File: config.mk
export PLATFORM = ihp-sg13g2
export DESIGN_NAME = svc_stream_demux_onehot_flat
export DESIGN_NICKNAME = d
export VERILOG_FILES = /design/src/rtl/svc_stream_demux_onehot_if.sv /design/src/rtl/svc_stream_demux_onehot.sv /design/src/flat_wrapper.sv
export SDC_FILE = /design/constraint.sdc
export NUM_CORES = 1
export LEC_CHECK = 0
export BUFFER_PORTS_ARGS = -buffer_cell sg13g2_buf_2
export CAP_MARGIN = 20
export CORE_MARGIN = 20
export CORE_UTILIZATION = 44
export DETAILED_ROUTE_END_ITERATION = 10
export PLACE_DENSITY = 0.72
export SKIP_LAST_GASP = 1
export SLEW_MARGIN = 25
export SYNTH_ARGS = -nofsm -noshare
export SYNTH_HDL_FRONTEND = slang
export SYNTH_SLANG_ARGS = --single-unit
export TNS_END_PERCENT = 5
File: constraint.sdc
create_clock -name clk -period 1 [get_ports clk]
set_input_delay 0.1 -clock clk [delete_from_list [all_inputs] [get_ports clk]]
set_output_delay 0.1 -clock clk [all_outputs]
set_load 0.05 [all_outputs]
File: src/rtl/svc_stream_demux_onehot_if.sv
// Handshake bundle for the one-hot stream demux: one source stream in, N sinks out.
// The slave modport is the demux's view; master is the view of whoever drives it.
interface svc_stream_demux_onehot_if #(
  parameter int WIDTH = 32,
  parameter int N     = 4
);
  logic             s_valid;
  logic             s_ready;
  logic [WIDTH-1:0] s_data;
  logic [N-1:0]     s_sel;
  logic [N-1:0]     m_valid;
  logic [N-1:0]     m_ready;
  logic [WIDTH-1:0] m_data;

  modport slave (
    input  s_valid, s_data, s_sel, m_ready,
    output s_ready, m_valid, m_data
  );

  modport master (
    output s_valid, s_data, s_sel, m_ready,
    input  s_ready, m_valid, m_data
  );
endinterface

File: src/rtl/svc_stream_demux_onehot.sv
// 1-to-N stream router: each beat goes to the one sink its one-hot select names, in strict order.
// Optional saturating drop counter for illegal selects: define SVC_STREAM_DEMUX_DROP_CNT_EN.
module svc_stream_demux_onehot #(
  parameter int WIDTH = 32,
  parameter int N     = 4
) (
  input  logic                           clk,
  input  logic                           rst_n,
  svc_stream_demux_onehot_if.slave       bus,
  output logic                           err,
  output logic [15:0]                    drop_cnt
);

  logic             out_valid;
  logic [N-1:0]     out_sel;
  logic [WIDTH-1:0] out_data;
  logic             skid_valid;
  logic [N-1:0]     skid_sel;
  logic [WIDTH-1:0] skid_data;

  logic s_fire;
  logic sel_ok;
  logic out_fire;
  logic out_open;
  logic take;
  logic drop;

  // s_ready depends only on the skid register, so m_ready never reaches it combinationally
  assign bus.s_ready = !skid_valid;
  assign s_fire      = bus.s_valid & !skid_valid;
  assign sel_ok      = $onehot(bus.s_sel);
  assign take        = s_fire & sel_ok;
  assign drop        = s_fire & !sel_ok;
  assign out_fire    = out_valid & (|(out_sel & bus.m_ready));
  assign out_open    = !out_valid | out_fire;

  assign bus.m_valid = out_sel & {N{out_valid}};
  assign bus.m_data  = out_data;

  always_ff @(posedge clk or negedge rst_n) begin
    if (!rst_n) begin
      out_valid  <= 1'b0;
      out_sel    <= '0;
      out_data   <= '0;
      skid_valid <= 1'b0;
      skid_sel   <= '0;
      skid_data  <= '0;
    end else if (out_open) begin
      if (skid_valid) begin
        out_valid  <= 1'b1;
        out_sel    <= skid_sel;
        out_data   <= skid_data;
        skid_valid <= 1'b0;
      end else if (take) begin
        out_valid <= 1'b1;
        out_sel   <= bus.s_sel;
        out_data  <= bus.s_data;
      end else if (out_fire) begin
        out_valid <= 1'b0;
      end
    end else if (take) begin
      skid_valid <= 1'b1;
      skid_sel   <= bus.s_sel;
      skid_data  <= bus.s_data;
    end
  end

  // Illegal-select beats are swallowed on acceptance; err flags each one a cycle later
  always_ff @(posedge clk or negedge rst_n) begin
    if (!rst_n) begin
      err <= 1'b0;
    end else begin
      err <= drop;
    end
  end

`ifdef SVC_STREAM_DEMUX_DROP_CNT_EN
  logic [15:0] drop_q;

  always_ff @(posedge clk or negedge rst_n) begin
    if (!rst_n) begin
      drop_q <= 16'd0;
    end else if (drop && (drop_q != 16'hFFFF)) begin
      drop_q <= drop_q + 16'd1;
    end
  end

  assign drop_cnt = drop_q;
`else
  assign drop_cnt = 16'd0;
`endif

endmodule

File: src/flat_wrapper.sv
// flat-port wrapper written by rule: the top's interface ports become plain ports
module svc_stream_demux_onehot_flat 
#(
  parameter int WIDTH = 32,
  parameter int N     = 4
)
  (clk, rst_n, err, drop_cnt, bus_s_valid, bus_s_data, bus_s_sel, bus_m_ready, bus_s_ready, bus_m_valid, bus_m_data);
  svc_stream_demux_onehot_if #(.WIDTH(WIDTH), .N(N)) bus_i ();
  input  logic clk;
  input  logic rst_n;
  output logic err;
  output logic [15:0] drop_cnt;
  input wire logic [$bits(bus_i.s_valid)-1:0] bus_s_valid;
  input wire logic [$bits(bus_i.s_data)-1:0] bus_s_data;
  input wire logic [$bits(bus_i.s_sel)-1:0] bus_s_sel;
  input wire logic [$bits(bus_i.m_ready)-1:0] bus_m_ready;
  output wire logic [$bits(bus_i.s_ready)-1:0] bus_s_ready;
  output wire logic [$bits(bus_i.m_valid)-1:0] bus_m_valid;
  output wire logic [$bits(bus_i.m_data)-1:0] bus_m_data;
  assign bus_i.s_valid = bus_s_valid;
  assign bus_i.s_data = bus_s_data;
  assign bus_i.s_sel = bus_s_sel;
  assign bus_i.m_ready = bus_m_ready;
  assign bus_s_ready = bus_i.s_ready;
  assign bus_m_valid = bus_i.m_valid;
  assign bus_m_data = bus_i.m_data;
  svc_stream_demux_onehot #(.WIDTH(WIDTH), .N(N)) u_core (.clk(clk), .rst_n(rst_n), .bus(bus_i), .err(err), .drop_cnt(drop_cnt));
endmodule
# After elaboration in Yosys (flattened, before gate mapping)
# Index checks and enable logic that the tools add are counted.
# totals
in_bits	43
reg_bits	75
elab_cells	38
output_inout_bits	54
# classes
eq_ne	1
addsub	3
n_bitwise	8
muxes	9
n_reduce_logical	10
# ops
operator	n
32-bit two-way mux	2
4-bit AND	2
4-bit two-way mux	2
2-bit AND reduction	3
1-bit two-way mux	5
1-bit by 1-bit adder with 2-bit output	2
1-bit AND	4
2-bit nonzero test	2
4-bit OR reduction	1
3-bit adder	1
3-bit by 1-bit == test with 1-bit output, second input constant	1
1-bit logical NOT	3
3-bit nonzero test	1
1-bit NOT	1
1-bit bitwise OR	1

# Logic depth before layout (Yosys ltp)
# Gate-level depths: netlist of the first run.
# logic_depth
depth_word	6
ltp_mapped	7
depth_no_buf	5

# Worst setup path after synthesis of the first run
# OpenSTA, ideal clock, no wires.
# synth_path
path_type	register to register
start	register u_core.out_sel[0]
end	register u_core.skid_data[10]
path_buffers	2
required_ps	882
path_slack_ps	-81
setup_time_ps	118
t_arrival_ps	963
period_less_slack_ps	1081
path_stages_with_launch	8
cell_sequence	dfrbpq_1 > and2_1 > a221oi_1 > and3_1 > nand4_1 > buf_4 > buf_8 > mux2_1
# synth_via
elab_chain_len	6
# synth_lines
element	line	source
start, declared	svc_stream_demux_onehot.sv:15	logic [N-1:0] out_sel;
start signal, assigned	svc_stream_demux_onehot.sv:51	out_sel <= skid_sel;
start signal, assigned	svc_stream_demux_onehot.sv:56	out_sel <= bus.s_sel;
4-bit AND	svc_stream_demux_onehot.sv:34	assign out_fire = out_valid & (|(out_sel & bus.m_ready));
4-bit OR reduction	svc_stream_demux_onehot.sv:34	
1-bit AND	svc_stream_demux_onehot.sv:34	
1-bit bitwise OR	svc_stream_demux_onehot.sv:35	assign out_open = !out_valid | out_fire;
1-bit NOT (no source line)	--	
2-bit AND reduction (no source line)	--	
end signal, assigned	svc_stream_demux_onehot.sv:64	skid_data <= bus.s_data;
end, declared	svc_stream_demux_onehot.sv:19	logic [WIDTH-1:0] skid_data;
# No other way between the ends.
# A chain may end at the register's enable or synchronous reset.

# Worst setup path after layout of the first run
# layout_path
start	register u_core.out_sel[3]
end	register u_core.skid_data[5]
# Same word-level chain as after synthesis.

==> impl_metrics.json, run 1 <==
{
  "status": "finished with violations",
  "violations": "max-fanout violations, negative setup slack",
  "drv_slew": 0,
  "io_pins": 97,
  "dpl.cell_count": 371,
  "p_int_mw": 8.29,
  "maxCapViolCount": 0,
  "htreeDepth": 4,
  "path_depth": 6,
  "grt_pass1_vias": 2622,
  "worstReg2RegEnd": "u_core.skid_data[5]",
  "slowest_stage": "a221oi_1",
  "total_power_mw": 11.2,
  "period_needed_ns": 1.16,
  "relSlewSlack_pct": 92.4,
  "ys_types": 19,
  "hold_class": "input pin to flip-flop",
  "drive_gt1_share_pct": 28.5,
  "netlist.area_leader.share_pct": 59.0,
  "wl_metal3_mm": 5.39,
  "final_area_sq_um": 8430,
  "max_freq_mhz": 865,
  "drtIter0Drc": 49,
  "die-height_um": 159,
  "crit_fanout": 7,
  "critical_path_arrival_ns": 1.37,
  "power_frac_comb_pct": 26.9,
  "metal4_length_um": 115,
  "criticalPathCategory": "flip-flop to flip-flop",
  "grt_pass1_wl_mm": 18.2,
  "yosysTopAreaCell": "dfrbpq_1",
  "power.switching_mw": 2.89,
  "grt_max_degree": 17,
  "via_per_inst": 5.43,
  "cp-start-kind": "flip-flop",
  "gp_congestion": 0.540,
  "grt_overflow": 0,
  "cp_num_buf_inv": 2,
  "path_clk_slew_ns": 0.03,
  "synthesis.instances": 242,
  "antenna_found_initial": 0,
  "taps": 0,
  "via_count": 2342,
  "synth_seq_area_share_pct": 59.0,
  "setup_viol": 74,
  "grt.total_usage_pct": 6.53,
  "nNetsFinal": 471,
  "synthesis.area_sq_um": 6220,
  "die_x_um": 159,
  "reg2regPathDepth": 6,
  "ys_warn_count": 1,
  "tritoncts": "done",
  "cpLargestDelayFamily": "simple AND/OR/NAND/NOR gates",
  "rsz0062_at_grt": "yes",
  "start_util_pct": 46.3,
  "port_buffers": 80,
  "num_rows": 30,
  "peakVddDrop_v": 0.0237,
  "placed_cell_area_sq_um": 7390,
  "startpoint": "u_core.out_sel[3]",
  "tightestPinTransition_ns": 0.192,
  "reg2reg_slack_ns": -0.16,
  "worstReg2RegStart": "u_core.out_sel[3]",
  "cts_buffer_depth": 2,
  "avgSynthCellArea_sq_um": 25.7,
  "cp_slowest_stage_delay_ns": 0.20,
  "worstSetupEndpointType": "flip-flop",
  "drt-metal2-wl_mm": 6.14,
  "drv_fanout": 1,
  "finalCritPeriodShare_pct": 116,
  "antennaDiodeCount": 0,
  "drtAntennaViolNets": 0,
  "cts_sinks": 75,
  "p_leak_nw": 390,
  "drt_wl_total_mm": 11.6,
  "synth.area.top_cells": "dfrbpq_1 59%, mux2_1 31%, buf_1 2.3%",
  "dr.pass1.iters": 4,
  "crit_chain": "a221oi_1 -> and3_1 -> nand4_1 -> buf_4 -> buf_2 -> mux2_1",
  "cts_root_buffer": "buf_4",
  "hold_violations": 0,
  "area_growth_pct": 35.4,
  "pwr-share-clk_pct": 18.0,
  "fin_worst_skew_ns": 0.00208,
  "fin_ws_ns": -0.156,
  "core_area_sq_um": 13400,
  "layoutNonFillerInstCount": 431,
  "critPathRequiredTime_ns": 1.21,
  "synth-seq-cells": 75,
  "drcViolationCount": 0,
  "power_density_nw_per_um2": 1330,
  "cts_inserted_buffers": 17,
  "synth_flop_cell": "dfrbpq_1",
  "clk_latency_ns": 0.33,
  "crit_path_end": "u_core.skid_data[5]",
  "netSwitchingFraction_pct": 25.8,
  "dp_hpwl_mm": 8.89,
  "power_frac_seq_pct": 55.1,
  "dieArea_sq_um": 25300,
  "wl_per_cell_um": 27.0
}
area by class of cell:
class                      instances  area (sq um)
multi-input combinational        135          2210
clock buffer                      17           392
sequential                        75          3670
clock inverter                     5          27.2
inverter                           3          16.3
tie                               16           116
fill                             633          5020
timing repair buffer             180          1990
stage by stage:
step | setup slack [ns] | hold WS, ns | utilization (%) | TNS (ns)
after floorplan | -0.0807 | 0.187 | - | -3.18
after global placement | -0.150 | 0.298 | 55.0 | -8.43
after detailed placement | -0.184 | 0.302 | 55.0 | -9.31
after CTS | -0.136 | 0.00894 | 62.5 | -8.16
after global routing | -0.229 | 0.0344 | 62.7 | -14.26
final | -0.156 | 0.0617 | 62.7 | -9.47
worst min-delay path by stage:
stage / end / cells after the start / start / slack, ns
2_1_floorplan: u_core.err / 2 / bus_s_valid / 0.19
3_3_place_gp: u_core.skid_data[29] / 2 / bus_s_data[29] / 0.30
3_5_place_dp: u_core.skid_data[29] / 2 / bus_s_data[29] / 0.30
4_1_cts: u_core.skid_data[25] / 1 / rst_n / 0.009
5_1_grt: u_core.skid_sel[3] / 3 / bus_s_sel[3] / 0.03
6_report: u_core.skid_sel[3] / 3 / bus_s_sel[3] / 0.06
synthesized netlist by cell type, types with 3 or more instances:
master and count:
dfrbpq_1 75, and2_1 6, buf_1 20, o21ai_1 3
nor2_1 3, buf_8 6, mux2_1 107, nand2_1 3
inv_1 3
state kept, by name, indices dropped and copies added (netlist names):
signal,flops
u_core.out_valid,1
u_core.err,1
u_core.skid_sel,4
u_core.skid_data,32
u_core.skid_valid,1
u_core.out_sel,4
u_core.bus.m_data,32
kinds of logic after synthesis:
group	after synthesis	synth area share, %
xor gates and xnor gates	1	0.233
muxes	107	31.2
and+or+nand+nor	22	3.18
DFF	75	59.0
buffers and inverters	31	5.34
other	1	0.117
AOI/OAI and AO/OA	5	0.904
worst reg2reg max path, delay by kind of cell, from the launching register on:
family	cells	stage delay, ns
AND/OR/NAND/NOR	2	0.28
buffers and inverters	2	0.24
AO/OA/AOI/OAI	1	0.20
flip-flops	1	0.18
multiplexers	1	0.14
per-layer routing:
metal	vias to the layer above	GRT usage, %	share of wire (%)
Metal1	1259	-	-
Metal2	1059	16.0	53
Metal3	24	10.7	46
Metal4	0	0	0.99
Metal5	-	0	0
power by group through the flow:
stage | clock (mW) | sequential (mW) | combinational (mW)
2_1_floorplan | 0 | 7.13 | 1.02
3_3_place_gp | 0 | 6.18 | 2.88
3_5_place_dp | 0 | 6.21 | 2.92
4_1_cts | 2.06 | 6.18 | 3.05
5_1_grt | 2.19 | 6.26 | 3.20
6_report | 2.01 | 6.16 | 3.01
layout by cell type (no fill, tap or decap), drive strengths merged:
| cell | instances |
|---|---|
| buf | 164 |
| mux2 | 107 |
| dfrbpq | 75 |
| dlygate4sd3 | 33 |
| tielo | 16 |
| inv | 8 |
| and2 | 6 |
| nor2 | 3 |
| o21ai | 3 |
| nand2 | 3 |
| nor3 | 2 |
| nor2b | 2 |
| nand2b | 2 |
| and3 | 2 |
| a221oi | 2 |
| xnor2 | 1 |
| nand4 | 1 |
| nand3 | 1 |
what timing repair did:
action / 4_1_cts / 5_1_grt
setup endpoints to repair: 72 / 78
hold buffers: 32 / 1
cloned: 0 / 0
pin swaps: 2 / 3
endpoints found under the hold margin: 32 / 1
resized for setup: 4 / 2
setup buffers: 7 / 1
Power figures use the tool's default switching activity.
==> inputs of run 2 (changes only) <==
--- a/config.mk
+++ b/config.mk
@@ -6,11 +6,9 @@
 export NUM_CORES = 1
 export LEC_CHECK = 0
 export BUFFER_PORTS_ARGS = -buffer_cell sg13g2_buf_2
-export CAP_MARGIN = 20
 export CORE_MARGIN = 20
-export CORE_UTILIZATION = 44
+export CORE_UTILIZATION = 25
 export DETAILED_ROUTE_END_ITERATION = 10
-export PLACE_DENSITY = 0.72
 export SKIP_LAST_GASP = 1
 export SLEW_MARGIN = 25
 export SYNTH_ARGS = -nofsm -noshare
==> impl_metrics.json, run 2 (same netlist as run 1, synthesis figures left out) <==
{
  "dp_hpwl_mm": 9.59,
  "tightestPinTransition_ns": 0.241,
  "port_buffers": 80,
  "hp-start": "bus_s_data[4]",
  "hold_class": "input pin to flip-flop",
  "criticalPathCategory": "flip-flop to flip-flop",
  "nNetsFinal": 455,
  "reg2regPathDepth": 6,
  "fin_tns_setup_ns": -9.08,
  "total_power_mw": 12.6,
  "drt_wl_total_mm": 12.4,
  "peakVddDrop_v": 0.00928,
  "placed_cell_area_sq_um": 7390,
  "relSlewSlack_pct": 90.4,
  "io_pins": 97,
  "hold_end": "u_core.skid_data[4]",
  "htreeDepth": 4,
  "drive_gt1_share_pct": 29.2,
  "taps": 0,
  "setup_viol": 72,
  "p_leak_nw": 1060,
  "via_per_inst": 5.54,
  "path_clk_slew_ns": 0.03,
  "final_cell_mix": "107 x mux2_1, 86 x buf_2, 75 x dfrbpq_1, 30 x dlygate4sd3_1, 30 x buf_1",
  "metal4_length_um": 41,
  "clk_latency_ns": 0.30,
  "whs_ns": 0.0111,
  "grt.total_usage_pct": 4.40,
  "via_count": 2300,
  "antenna_found_initial": 0,
  "max_freq_mhz": 856,
  "start_util_pct": 25.5,
  "area_growth_pct": 39.5,
  "cts_root_buffer": "buf_8",
  "die_x_um": 198,
  "layoutNonFillerInstCount": 415,
  "cts_sinks": 75,
  "fin_ws_ns": -0.169,
  "drtIter0Drc": 66,
  "wl_metal3_mm": 5.59,
  "cts_inserted_buffers": 17,
  "worstSetupEndpointType": "flip-flop",
  "fin_util_pct": 35.6,
  "dpl.cell_count": 361,
  "place_ws_ns": -0.220,
  "highest_layer": "Metal4",
  "drcViolationCount": 0,
  "fin_worst_skew_ns": 0.00220,
  "grt_overflow": 0,
  "critical_path_arrival_ns": 1.35,
  "grt_pass1_vias": 2596,
  "violations": "max-fanout violations, negative setup slack",
  "worstReg2RegEnd": "u_core.skid_data[9]",
  "wl_per_cell_um": 29.8,
  "worstReg2RegStart": "u_core.out_sel[3]",
  "min_delay_path_depth": 2,
  "drv_fanout": 1,
  "period_needed_ns": 1.17,
  "tritoncts": "done",
  "drv_slew": 0,
  "hold_violations": 0,
  "power_density_nw_per_um2": 1450,
  "multiInputGateArea_sq_um": 2210,
  "crit_fanout": 6,
  "final_common_cell": "mux2_1",
  "maxCapViolCount": 0,
  "rsz0062_at_grt": "yes",
  "startpoint": "u_core.out_sel[3]",
  "num_rows": 41,
  "core_area_sq_um": 24400,
  "nFillCells": 1500,
  "dieArea_sq_um": 39100,
  "critPathRequiredTime_ns": 1.18,
  "grt_pass1_wl_mm": 18.5,
  "final_area_sq_um": 8680,
  "die-height_um": 198,
  "reg2reg_slack_ns": -0.17,
  "gp_congestion": 0.535,
  "drtAntennaViolNets": 0,
  "dr.pass1.iters": 4,
  "cts_buffer_depth": 2,
  "drt-metal2-wl_mm": 6.75,
  "cp-start-kind": "flip-flop",
  "grt_max_degree": 17,
  "antennaDiodeCount": 0,
  "status": "finished with violations",
  "finalCritPeriodShare_pct": 117,
  "seqCellArea_sq_um": 3670
}
-- run 2: changes by cell type in the layout (fill, tap and decap cells not counted) --
cell / delta
buf_1: -11
buf_4: -1
buf_8: -12
dlygate4sd3_1: -3
buf_2: -5
buf_16: +16
-- run 2: worst max-delay path by stage --
| stage | to | slack, ns |
|---|---|---|
| after global placement | u_core.skid_data[8] | -0.19 |
| after floorplan | u_core.skid_data[10] | -0.08 |
| after detailed placement | u_core.skid_data[22] | -0.22 |
| after CTS | u_core.skid_data[13] | -0.23 |
| final | u_core.skid_data[9] | -0.17 |
| after global routing | u_core.skid_data[11] | -0.27 |
-- run 2: area by class of cell --
cell class,count,share of cell area (%)
flip-flops and latches,75,42.3
multi-input cells,135,25.5
repair buffers,164,21.8
clock buffers,17,8.63
tie cells,16,1.34
clock inverters,5,0.313
inverters,3,0.188
-- run 2: metal layers --
| metal | GRT usage, % | vias to the layer above |
|---|---|---|
| Metal1 | - | 1239 |
| Metal2 | 10.7 | 1053 |
| Metal3 | 7.28 | 8 |
| Metal4 | 0 | 0 |
| Metal5 | 0 | - |
-- run 2: worst max-delay path: stages, from the launching register on --
cell and delay (ns):
dfrbpq_1 0.19, a221oi_1 0.19, and3_1 0.16, nand4_1 0.14, buf_4 0.15, buf_1 0.09, mux2_1 0.14
-- run 2: power by group --
part	switching (mW)	internal, mW
Combinational	1.71	1.28
Sequential	0.396	5.77
Clock	1.01	2.41
-- run 2: timing repair --
action | CTS | global route
pin swaps | 3 | 2
setup endpoints to repair | 73 | 74
gates resized for setup | 1 | 0
setup buffers | 1 | 1
endpoints found under the hold margin | 27 | 3
hold buffers | 27 | 3
==> inputs of run 3 (changes only) <==
--- a/config.mk
+++ b/config.mk
@@ -7,8 +7,9 @@
 export LEC_CHECK = 0
 export BUFFER_PORTS_ARGS = -buffer_cell sg13g2_buf_2
 export CORE_MARGIN = 20
-export CORE_UTILIZATION = 25
+export CORE_UTILIZATION = 50
 export DETAILED_ROUTE_END_ITERATION = 10
+export PLACE_DENSITY = 0.77
 export SKIP_LAST_GASP = 1
 export SLEW_MARGIN = 25
 export SYNTH_ARGS = -nofsm -noshare
==> constraint.sdc (replaced) <==
create_clock -name clk -period 1.2 [get_ports clk]
set_input_delay 0.12 -clock clk [delete_from_list [all_inputs] [get_ports clk]]
set_output_delay 0.12 -clock clk [all_outputs]
set_load 0.05 [all_outputs]
==> impl_metrics.json, run 3 (same netlist as run 1, synthesis figures left out) <==
{
  "area_growth_pct": 31.6,
  "grt_max_degree": 17,
  "multiInputGateArea_sq_um": 2210,
  "tritoncts": "done",
  "crit_fanout": 6,
  "clk_latency_ns": 0.33,
  "via_count": 2259,
  "core_area_sq_um": 11800,
  "metal4_length_um": 59,
  "final_common_cell": "mux2_1",
  "drtAntennaViolNets": 0,
  "wl_metal3_mm": 4.99,
  "relSlewSlack_pct": 91.1,
  "fin_util_pct": 69.5,
  "drt_wl_total_mm": 11.2,
  "drtIter0Drc": 54,
  "dieArea_sq_um": 23000,
  "power_density_nw_per_um2": 1130,
  "p_leak_nw": 296,
  "path_clk_slew_ns": 0.03,
  "violations": "max-fanout violations",
  "crit_chain": "a221oi_1 -> and3_1 -> nand4_1 -> buf_2 -> buf_4 -> mux2_1",
  "hold_class": "input pin to flip-flop",
  "dpl.cell_count": 349,
  "status": "finished with violations",
  "cpLargestDelayFamily": "simple AND/OR/NAND/NOR gates",
  "critical_path_arrival_ns": 1.41,
  "rsz0062_at_grt": "yes",
  "dp_hpwl_mm": 8.60,
  "dr.pass1.iters": 4,
  "seqCellArea_sq_um": 3670,
  "power_frac_comb_pct": 26.6,
  "fin_ws_ns": 0.00241,
  "max_freq_mhz": 835,
  "hold_violations": 0,
  "slowest_stage": "a221oi_1",
  "htreeDepth": 4,
  "worstSetupEndpointType": "flip-flop",
  "io_pins": 97,
  "die_x_um": 152,
  "fin_worst_skew_ns": 0.00493,
  "drcViolationCount": 0,
  "maxCapViolCount": 0,
  "placed_cell_area_sq_um": 7150,
  "taps": 0,
  "finalCritPeriodShare_pct": 99.8,
  "nFillCells": 519,
  "cts_buffer_depth": 2,
  "grt_pass1_wl_mm": 17.4,
  "cts_sinks": 75,
  "port_buffers": 80,
  "final_cell_mix": "107 x mux2_1, 92 x buf_2, 75 x dfrbpq_1, 34 x dlygate4sd3_1, 27 x buf_1",
  "final_area_sq_um": 8190,
  "cts_root_buffer": "buf_4",
  "netSwitchingFraction_pct": 25.7,
  "drt-metal2-wl_mm": 6.19,
  "wl_per_cell_um": 27.2,
  "place_ws_ns": -0.0842,
  "num_rows": 28,
  "total_power_mw": 9.25,
  "peakVddDrop_v": 0.00773,
  "criticalPathCategory": "flip-flop to flip-flop",
  "grt.total_usage_pct": 6.89,
  "cp-start-kind": "flip-flop",
  "grt_overflow": 0,
  "tightestPinTransition_ns": 0.224,
  "drv_slew": 0,
  "drive_gt1_share_pct": 28.6,
  "cp_num_buf_inv": 2,
  "antenna_found_initial": 0,
  "die-height_um": 152,
  "pwr-share-clk_pct": 17.8,
  "drv_fanout": 1,
  "critPathRequiredTime_ns": 1.41,
  "gp_congestion": 0.535,
  "grt_pass1_vias": 2543,
  "start_util_pct": 52.8,
  "setup_viol": 0,
  "cts_inserted_buffers": 17,
  "p_int_mw": 6.87,
  "cp_slowest_stage_delay_ns": 0.21,
  "nNetsFinal": 453,
  "layoutNonFillerInstCount": 413,
  "power_frac_seq_pct": 55.6,
  "power.switching_mw": 2.38,
  "via_per_inst": 5.47,
  "antennaDiodeCount": 0,
  "period_needed_ns": 1.20
}
==> run 3: cell count changes in the layout (fill, tap and decap cells not counted) <==
cell	delta
buf_1	-3
buf_16	-17
buf_2	+6
buf_4	+1
buf_8	+7
dlygate4sd3_1	+4
==> run 3: metrics by stage <==
stage / hold slack [ns] / TNS (ns)
4_1_cts: 0.00194 / -0.00993
5_1_grt: 0.00522 / -0.882
6_report: 0.0133 / 0
2_1_floorplan: 0.207 / 0
3_3_place_gp: 0.306 / -1.57
3_5_place_dp: 0.308 / -2.38
==> run 3: path summary, 6_finish.rpt <==
| check | startpoint | to | slack, ns | depth (start not counted) |
|---|---|---|---|---|
| worst max register to register | u_core.out_sel[3] | u_core.skid_data[7] | 0.002 | 6 |
| worst min-delay path | bus_s_data[13] | u_core.skid_data[13] | 0.01 | 2 |
| max in group asynchronous | rst_n | u_core.bus.m_data[8] | 0.73 | 3 |
| worst min register to register | u_core.bus.m_data[19] | u_core.bus.m_data[19] | 0.31 | 1 |
| worst max-delay path | u_core.out_sel[3] | u_core.skid_data[7] | 0.002 | 6 |
| min in group asynchronous | rst_n | u_core.skid_data[25] | 0.03 | 1 |
==> run 3: final cells by class <==
type	count	share of cell area, %
inverter	3	0.199
tie	16	1.42
clock inverter	5	0.332
clock buffer	17	4.79
sequential	75	44.9
timing repair buffer	162	21.4
multi-input combinational	135	27.0
==> run 3: metal layers <==
| layer | part of all wire, % | up-vias | GRT usage, % |
|---|---|---|---|
| Metal1 | - | 1223 | - |
| Metal5 | 0 | - | 0 |
| Metal2 | 55 | 1020 | 17.5 |
| Metal3 | 44 | 16 | 10.8 |
| Metal4 | 0.52 | 0 | 0 |
==> run 3: power groups by stage <==
stage,clock network (mW),logic (mW),registers (mW)
after floorplan,0,0.850,5.94
after global placement,0,2.35,5.17
after detailed placement,0,2.39,5.17
after CTS,1.68,2.49,5.16
after global routing,1.77,2.62,5.23
final,1.65,2.46,5.14
==> run 3: timing repair <==
action | CTS | global route
setup endpoints to repair | 29 | 39
endpoints found under the hold margin | 31 | 3
setup buffers | 10 | 0
hold buffers | 31 | 3
gates resized for setup | 2 | 0
pin swaps | 3 | 2
